==> src/rtl/enc2_input_debounce_if.sv <==
// rtl/enc2_input_debounce_if.sv - raw request lines in, debounced levels and edge pulses out
//
// Signals:
//   D_raw          [3:0] raw asynchronous request lines, bit i maps to Di
//   D0..D3               debounced levels, wired straight to the Enc_2 D inputs
//   press          [3:0] one-cycle pulse when debounced bit i goes 0->1
//   release_pulse  [3:0] one-cycle pulse when debounced bit i goes 1->0
//   changed              OR of press and release_pulse, same cycle
//
// master: the side that owns the raw lines and consumes the debounced view.
// slave:  the debounce block itself.
interface enc2_input_debounce_if;
  logic [3:0] D_raw;
  logic       D0;
  logic       D1;
  logic       D2;
  logic       D3;
  logic [3:0] press;
  logic [3:0] release_pulse;
  logic       changed;

  modport master (
    output D_raw,
    input  D0, D1, D2, D3,
    input  press, release_pulse, changed
  );

  modport slave (
    input  D_raw,
    output D0, D1, D2, D3,
    output press, release_pulse, changed
  );
endinterface

==> src/rtl/enc2_input_debounce.sv <==
// rtl/enc2_input_debounce.sv - four-channel synchronise-and-debounce front end for Enc_2
//
// Ports:
//   clk  system clock, all state moves on the rising edge
//   rst  synchronous active-high reset, clears every flop
//   bus  enc2_input_debounce_if.slave
//          D_raw in, D0..D3 / press / release_pulse / changed out (all registered)
//
// Each channel runs a two-flop synchroniser followed by a counter that must
// see STABLE_CYCLES consecutive disagreeing samples before the debounced
// level follows. Any agreeing sample in between restarts the count, so
// shorter glitches never reach the outputs.
module enc2_input_debounce #(
  parameter int STABLE_CYCLES = 8,
  parameter int CNT_W         = 4
) (
  input  logic                   clk,
  input  logic                   rst,
  enc2_input_debounce_if.slave   bus
);

  // Per-channel view: STABLE while the synchronised sample matches the
  // debounced level, COUNTING while it disagrees.
  localparam logic [0:0] ST_STABLE   = 1'b0;
  localparam logic [0:0] ST_COUNTING = 1'b1;

  localparam logic [CNT_W-1:0] CNT_LAST = CNT_W'(STABLE_CYCLES - 1);
  localparam logic [CNT_W-1:0] CNT_ONE  = CNT_W'(1);

  logic [3:0]       sync1;
  logic [3:0]       sync2;
  logic [3:0]       level;
  logic [CNT_W-1:0] cnt [4];
  logic [0:0]       state [4];
  logic [3:0]       flip;
  logic [3:0]       press_q;
  logic [3:0]       release_q;
  logic             changed_q;

  always_comb begin
    for (int i = 0; i < 4; i++) begin
      state[i] = (sync2[i] != level[i]) ? ST_COUNTING : ST_STABLE;
      // The final disagreeing sample flips the level at this edge.
      flip[i]  = (state[i] == ST_COUNTING) && (cnt[i] == CNT_LAST);
    end
  end

  always_ff @(posedge clk) begin
    if (rst) begin
      sync1     <= '0;
      sync2     <= '0;
      level     <= '0;
      press_q   <= '0;
      release_q <= '0;
      changed_q <= 1'b0;
      for (int i = 0; i < 4; i++) begin
        cnt[i] <= '0;
      end
    end else begin
      sync1 <= bus.D_raw;
      sync2 <= sync1;
      for (int i = 0; i < 4; i++) begin
        if (state[i] == ST_STABLE) begin
          cnt[i] <= '0;
        end else if (flip[i]) begin
          level[i] <= sync2[i];
          cnt[i]   <= '0;
        end else begin
          cnt[i] <= cnt[i] + CNT_ONE;
        end
      end
      // Pulses land in the same cycle the new level becomes visible.
      press_q   <= flip & sync2;
      release_q <= flip & ~sync2;
      changed_q <= |flip;
    end
  end

  assign bus.D0            = level[0];
  assign bus.D1            = level[1];
  assign bus.D2            = level[2];
  assign bus.D3            = level[3];
  assign bus.press         = press_q;
  assign bus.release_pulse = release_q;
  assign bus.changed       = changed_q;

endmodule
==> src/flat_wrapper.sv <==
// flat-port wrapper written by rule: the top's interface ports become plain ports
module enc2_input_debounce_flat 
#(
  parameter int STABLE_CYCLES = 8,
  parameter int CNT_W         = 4
)
  (clk, rst, bus_D_raw, bus_D0, bus_D1, bus_D2, bus_D3, bus_press, bus_release_pulse, bus_changed);
  enc2_input_debounce_if bus_i ();
  input  logic clk;
  input  logic rst;
  input wire logic [$bits(bus_i.D_raw)-1:0] bus_D_raw;
  output wire logic [$bits(bus_i.D0)-1:0] bus_D0;
  output wire logic [$bits(bus_i.D1)-1:0] bus_D1;
  output wire logic [$bits(bus_i.D2)-1:0] bus_D2;
  output wire logic [$bits(bus_i.D3)-1:0] bus_D3;
  output wire logic [$bits(bus_i.press)-1:0] bus_press;
  output wire logic [$bits(bus_i.release_pulse)-1:0] bus_release_pulse;
  output wire logic [$bits(bus_i.changed)-1:0] bus_changed;
  assign bus_i.D_raw = bus_D_raw;
  assign bus_D0 = bus_i.D0;
  assign bus_D1 = bus_i.D1;
  assign bus_D2 = bus_i.D2;
  assign bus_D3 = bus_i.D3;
  assign bus_press = bus_i.press;
  assign bus_release_pulse = bus_i.release_pulse;
  assign bus_changed = bus_i.changed;
  enc2_input_debounce #(.STABLE_CYCLES(STABLE_CYCLES), .CNT_W(CNT_W)) u_core (.clk(clk), .rst(rst), .bus(bus_i));
endmodule
==> config.mk <==
export PLATFORM = asap7
export DESIGN_NAME = enc2_input_debounce_flat
export DESIGN_NICKNAME = d
export VERILOG_FILES = /design/src/rtl/enc2_input_debounce_if.sv /design/src/rtl/enc2_input_debounce.sv /design/src/flat_wrapper.sv
export SDC_FILE = /design/constraint.sdc
export NUM_CORES = 1
export LEC_CHECK = 0
export BUFFER_PORTS_ARGS = -buffer_cell BUFx4_ASAP7_75t_R
export CORE_ASPECT_RATIO = 0.7
export CORE_MARGIN = 0.5
export CORE_UTILIZATION = 30
export CORNER = TC
export CTS_CLUSTER_DIAMETER = 40
export DETAILED_ROUTE_END_ITERATION = 10
export SLEW_MARGIN = 40
export SYNTH_ARGS = -nofsm -noshare
export SYNTH_HDL_FRONTEND = slang
export SYNTH_SLANG_ARGS = --single-unit
==> constraint.sdc <==
# times in ps, capacitances in fF
create_clock -name clk -period 225 [get_ports clk]
set_clock_uncertainty 5 [all_clocks]
set_input_delay 11.25 -clock clk [delete_from_list [all_inputs] [get_ports clk]]
set_output_delay 11.25 -clock clk [all_outputs]
set_load 1 [all_outputs]
==> results.json, run 1 <==
{
  "status": "completed",
  "grt_max_degree": 17,
  "via_count": 1203,
  "grt_pass1_vias": 1154,
  "dpl.hpwl_um": 208.8,
  "ir_worst_vdd_v": 0.003167,
  "place.gp.congestion": 0.5018,
  "layoutNonFillerInstCount": 219,
  "async_reset_ff_share_pct": 0,
  "wl_m3_um": 123,
  "die_h_um": 7.772,
  "crit_start": "u_core.cnt[0][13]",
  "timing.final.crit_share_pct": 85.68,
  "synth_area_per_cell_sq_um": 0.1489,
  "die_x_um": 10.67,
  "tritoncts": "done",
  "min_delay_worst_endpoint": "u_core.sync1[1]",
  "cp_data_arrival_time_ps": 227,
  "grt_overflow": 0,
  "crit_required_ps": 259,
  "clkSinkCount": 37,
  "synth_nets": 138,
  "yosysWarnings": 1,
  "wl_per_cell_um": 1.256,
  "cts-resized-gates": 0,
  "cts_buffer_depth": 2,
  "routed_wl_um": 275,
  "htree_levels": 2,
  "dp_slack_ps": 34.62,
  "critical_path_class": "flop to flop",
  "clock_latency_ps": 52,
  "hold_depth": 4,
  "die_area_sq_um": 82.96,
  "cts_buffers": 5,
  "dr_wl_m4_um": 16,
  "hold_viol_final": 0,
  "finalSetupViolCount": 0,
  "synth_largest_area_cell": "DFFHQNx1",
  "core-area_sq_um": 62.29,
  "end_kind": "flop",
  "first_pass_iters": 4,
  "p_seq_share_pct": 63.1,
  "comb_power_share_pct": 5.0,
  "viasPerCell": 5.493,
  "rsz0062_at_grt": "false",
  "hold_class": "primary input to flop",
  "clkSlewWorstSetupHoldPaths_ps": 34,
  "p_leak_uw": 0.02232,
  "synth_ff_type": "DFFHQNx1",
  "fin_nets": 176,
  "worst_pin_slew_ps": 49.12,
  "rows": 24,
  "intPower_uw": 240.7,
  "synth_seq_cells": 37,
  "fin_crit_ps": 192.8,
  "r2r-start": "u_core.cnt[0][13]",
  "relSlewSlack_pct": 84.65,
  "drv_slew": 0,
  "synth_area_sq_um": 19.65,
  "power_switching_uw": 71.49,
  "fmaxAchievable_mhz": 5187,
  "drtAntennaViolNets": 0,
  "grt_usage_pct": 4.590,
  "power_density_nw_per_um2": 12800,
  "p_total_uw": 312.2,
  "first_iter_violations": 23,
  "drc": 0,
  "swShare_pct": 22.90,
  "synth.top_cell.area_share_pct": 54.90,
  "synth_seq_area_share_pct": 54.90,
  "initial_core_util_pct": 31.55,
  "grt_pass1_wl_um": 463,
  "n_antenna_cell": 0,
  "ys_types": 16,
  "r2r_end": "u_core.bus.changed",
  "path_max_fanout": 4,
  "area_growth_pct": 24.11,
  "pwr-share-clk_pct": 31.9,
  "syn_inst": 132,
  "netlist_top_cells_area": "DFFHQNx1 (55%), AND2x2 (5.3%), AND3x1 (5.3%)",
  "cp-start-kind": "flop",
  "cap_viol_max_count": 0,
  "setup_ws_ps": 32.22,
  "placed_cells": 201,
  "wl_m2_um": 118,
  "tns_ps": 0,
  "final_layout_size_suffix_gt1_share_pct": 37.43,
  "pin_count": 19,
  "hold_start": "bus_D_raw[1]",
  "root_buffer": "BUFx2",
  "rrSetupSlack_ps": 32,
  "io_buffers": 18,
  "ff2ff_path_depth": 3
}
synthesized netlist by cell type, drive strengths merged (4+ instances only):
master,count
OAI21,4
NOR3,4
AO21,4
DFFHQN,37
AND5,8
OR3,8
XNOR2,4
AND3,12
AND2,12
INV,22
NOR2,8
XOR2,4
cell usage in the layout, fill, tap and decap left out:
master and n:
OR3x1 8, BUFx3 5, AND3x1 12, NOR2x1 8
BUFx4 18, BUFx2 16, INVx1 21, AOI21x1 1
AND2x2 12, AND5x1 8, OAI21x1 4, OA33x2 2
NOR3x1 4, BUFx4f 1, XNOR2x2 4, DFFHQNx1 37
INVx3 2, AO21x1 4, XOR2x2 4
worst max-delay path by stage:
stage	to	slack, ps	depth (start not counted)
global route	u_core.bus.changed	28	3
global placement	u_core.bus.changed	38	3
finish	u_core.bus.changed	32	3
floorplan	u_core.bus.changed	38	3
detailed placement	u_core.bus.changed	35	3
CTS	u_core.bus.changed	32	3
timing repair:
item | 4_1_cts | 5_1_grt
hold buffers | 10 | 0
hold endpoints to repair | 9 | 0
setup buffers | 0 | 0
state kept, by name, summed over array words and instances (netlist names):
| signal | flops |
|---|---|
| u_core.bus.release_pulse | 4 |
| u_core.sync1 | 4 |
| u_core.bus.changed | 1 |
| u_core.bus.press | 4 |
| u_core.level | 4 |
| u_core.sync2 | 4 |
| u_core.cnt | 16 |
metal layers:
| metal | vias to the layer above | GRT usage (%) | share of wire, % |
|---|---|---|---|
| M1 | 512 | - | - |
| M2 | 625 | 9.550 | 43 |
| M3 | 51 | 8.558 | 45 |
| M4 | 15 | 1.586 | 5.8 |
| M5 | 0 | 2.809 | 5.8 |
| M6 | 0 | 0 | 0 |
| M7 | - | 0 | 0 |
metrics by stage:
step	area [sq um]	utilization, %	hold slack (ps)
after global routing	24.39	39.16	3.925
after global placement	23.04	36.99	36.72
after detailed placement	23.04	36.99	36.82
final	24.39	39.16	7.874
after floorplan	19.65	-	12.30
after CTS	24.39	39.16	6.857
power by group through the flow:
| stage | registers, uW | logic (uW) | clock network [uW] |
|---|---|---|---|
| finish | 197 | 15.7 | 99.7 |
| global route | 197 | 16.5 | 108 |
| CTS | 197 | 15.8 | 101 |
| detailed placement | 205 | 12.8 | 0 |
| global placement | 205 | 12.7 | 0 |
| floorplan | 206 | 9.27 | 0 |
final cells by class:
type,instances,area [sq um]
Timing Repair Buffer,33,3.003
Multi-Input combinational cell,71,7.582
Inverter,22,0.9914
Sequential cell,37,10.79
Tap cell,48,1.400
Clock inverter,1,0.07290
Fill cell,297,37.89
Clock buffer,7,0.5540
kinds of logic after synthesis:
| logic type | Yosys count | share of synthesized area, % |
|---|---|---|
| compound gates | 11 | 6.231 |
| xor+xnor | 8 | 6.528 |
| buf+inv | 24 | 6.528 |
| flops | 37 | 54.90 |
| simple gates | 52 | 25.82 |
worst max-delay path, cell delays in order (launching register included):
cell and delay (ps):
DFFHQNx1 73, OR3x1 44, OA33x2 44, AOI21x1 13
No activity file was read; power rests on OpenSTA's default activity.
==> inputs of run 2 (changes only) <==
Settings changed: CORE_ASPECT_RATIO 0.7 to 0.6.
==> run 2 against run 1 <==
Net effect: combinational power hardly changed; total power is 1.8% lower; critical path depth did not move; non-clock buffer count increased by 1; cell area down 0.18%; via count is 1.3% higher; first-iteration DRC count stayed put; critical endpoint unchanged.
==> results.json, run 2 (synthesis gave the netlist of run 1 again) <==
{
  "status": "completed",
  "tritoncts": "done",
  "first_pass_iters": 2,
  "relSlewSlack_pct": 84.55,
  "via_count": 1219,
  "cts_buffer_depth": 2,
  "layout_common_cells": "DFFHQNx1 (37), INVx1 (21), BUFx4 (18)",
  "largest-register": "u_core.cnt",
  "place.gp.congestion": 0.4728,
  "end_kind": "flop",
  "tns_ps": 0,
  "root_buffer": "BUFx2",
  "final_layout_size_suffix_gt1_share_pct": 37.43,
  "grt_pass1_vias": 1155,
  "viasPerCell": 5.618,
  "fin_crit_ps": 190.8,
  "io_buffers": 18,
  "clkSinkCount": 37,
  "die_area_sq_um": 83.22,
  "drc": 0,
  "critPathTopFamily": "flip-flops",
  "htree_levels": 2,
  "die_x_um": 11.45,
  "routed_wl_um": 281,
  "hold_class": "primary input to flop",
  "n_antenna_cell": 0,
  "dp_slack_ps": 35.37,
  "fmaxAchievable_mhz": 5241,
  "die_h_um": 7.269,
  "drtAntennaViolNets": 0,
  "grt_max_degree": 17,
  "cp_data_arrival_time_ps": 224,
  "p_leak_uw": 0.02245,
  "worst_pin_slew_ps": 49.44,
  "core-area_sq_um": 64.39,
  "initial_core_util_pct": 30.53,
  "crit_chain": "OR3x1 -> OA33x2 -> AOI21x1",
  "fin_nets": 177,
  "ir_worst_vdd_v": 0.004016,
  "pin_count": 19,
  "grt_overflow": 0,
  "crit_buf_inv": 0,
  "cp-start-kind": "flop",
  "area_growth_pct": 23.89,
  "hold_viol_final": 0,
  "cts_buffers": 5,
  "critical_path_class": "flop to flop",
  "hold_buffers": 10,
  "timing.final.crit_share_pct": 84.81,
  "rsz0062_at_grt": "false",
  "cpMaxStageDelayCell": "DFFHQNx1",
  "cap_viol_max_count": 0,
  "clkSlewWorstSetupHoldPaths_ps": 31,
  "layoutNonFillerInstCount": 217,
  "setup_ws_ps": 34.18,
  "worst_path_largest_cell_delay_ps": 72,
  "grt_usage_pct": 4.562,
  "grt_pass1_wl_um": 469,
  "crit_required_ps": 258,
  "cts-resized-gates": 0,
  "clock_latency_ps": 51,
  "layout_commonest_cell": "DFFHQNx1",
  "wl_per_cell_um": 1.295,
  "power_density_nw_per_um2": 12590,
  "largest_register_ffs": 16,
  "first_iter_violations": 23,
  "placed_cells": 200,
  "cts_setup_buffers": 0,
  "dpl.hpwl_um": 213.1,
  "rows": 23,
  "finalSetupViolCount": 0,
  "drv_slew": 0,
  "path_max_fanout": 4
}
-- run 2: metrics by stage --
stage / utilization (%) / total power [uW] / cell area [sq um] / hold slack (ps)
3_3_place_gp: 35.82 / 218.1 / 23.07 / 36.94
6_report: 37.82 / 306.5 / 24.35 / 10.27
2_1_floorplan: - / 215.2 / 19.65 / 12.30
5_1_grt: 37.82 / 313.8 / 24.35 / 7.088
3_5_place_dp: 35.82 / 218.2 / 23.07 / 36.89
4_1_cts: 37.82 / 307.8 / 24.35 / 8.949
-- run 2: cell type report --
| type | count | area, sq um |
|---|---|---|
| clock buffer | 7 | 0.5540 |
| timing repair buffer | 34 | 3.091 |
| tap | 46 | 1.341 |
| fill | 290 | 40.04 |
| sequential | 37 | 10.79 |
| multi-input combinational | 71 | 7.582 |
| inverter | 22 | 0.9914 |
-- run 2: worst paths after layout --
kind / from / slack, ps / end / cells past startpoint
worst min-delay path: bus_D_raw[0] / 10 / u_core.sync1[0] / 4
worst min register to register: u_core.sync1[0] / 43 / u_core.sync2[0] / 1
worst max register to register: u_core.cnt[0][13] / 34 / u_core.bus.changed / 3
worst max-delay path: u_core.cnt[0][13] / 34 / u_core.bus.changed / 3
-- run 2: layer usage --
layer	GRT usage [%]	wire (um)
M3	8.403	131
M4	2.180	17
M6	0	0
M7	0	0
M2	10.05	123
M5	1.772	9
-- run 2: worst min-delay path, stage by stage --
cell	delay, ps
BUFx2	15
BUFx4	24
BUFx2	18
AND2x2	17
-- run 2: report_power, final --
group / leakage [uW] / internal (uW) / total (uW) / switching (uW)
Sequential: 0.00816 / 195 / 197 / 1.61
Combinational: 0.0138 / 8.71 / 15.7 / 7.00
Clock: 0.000546 / 35.2 / 93.9 / 58.8
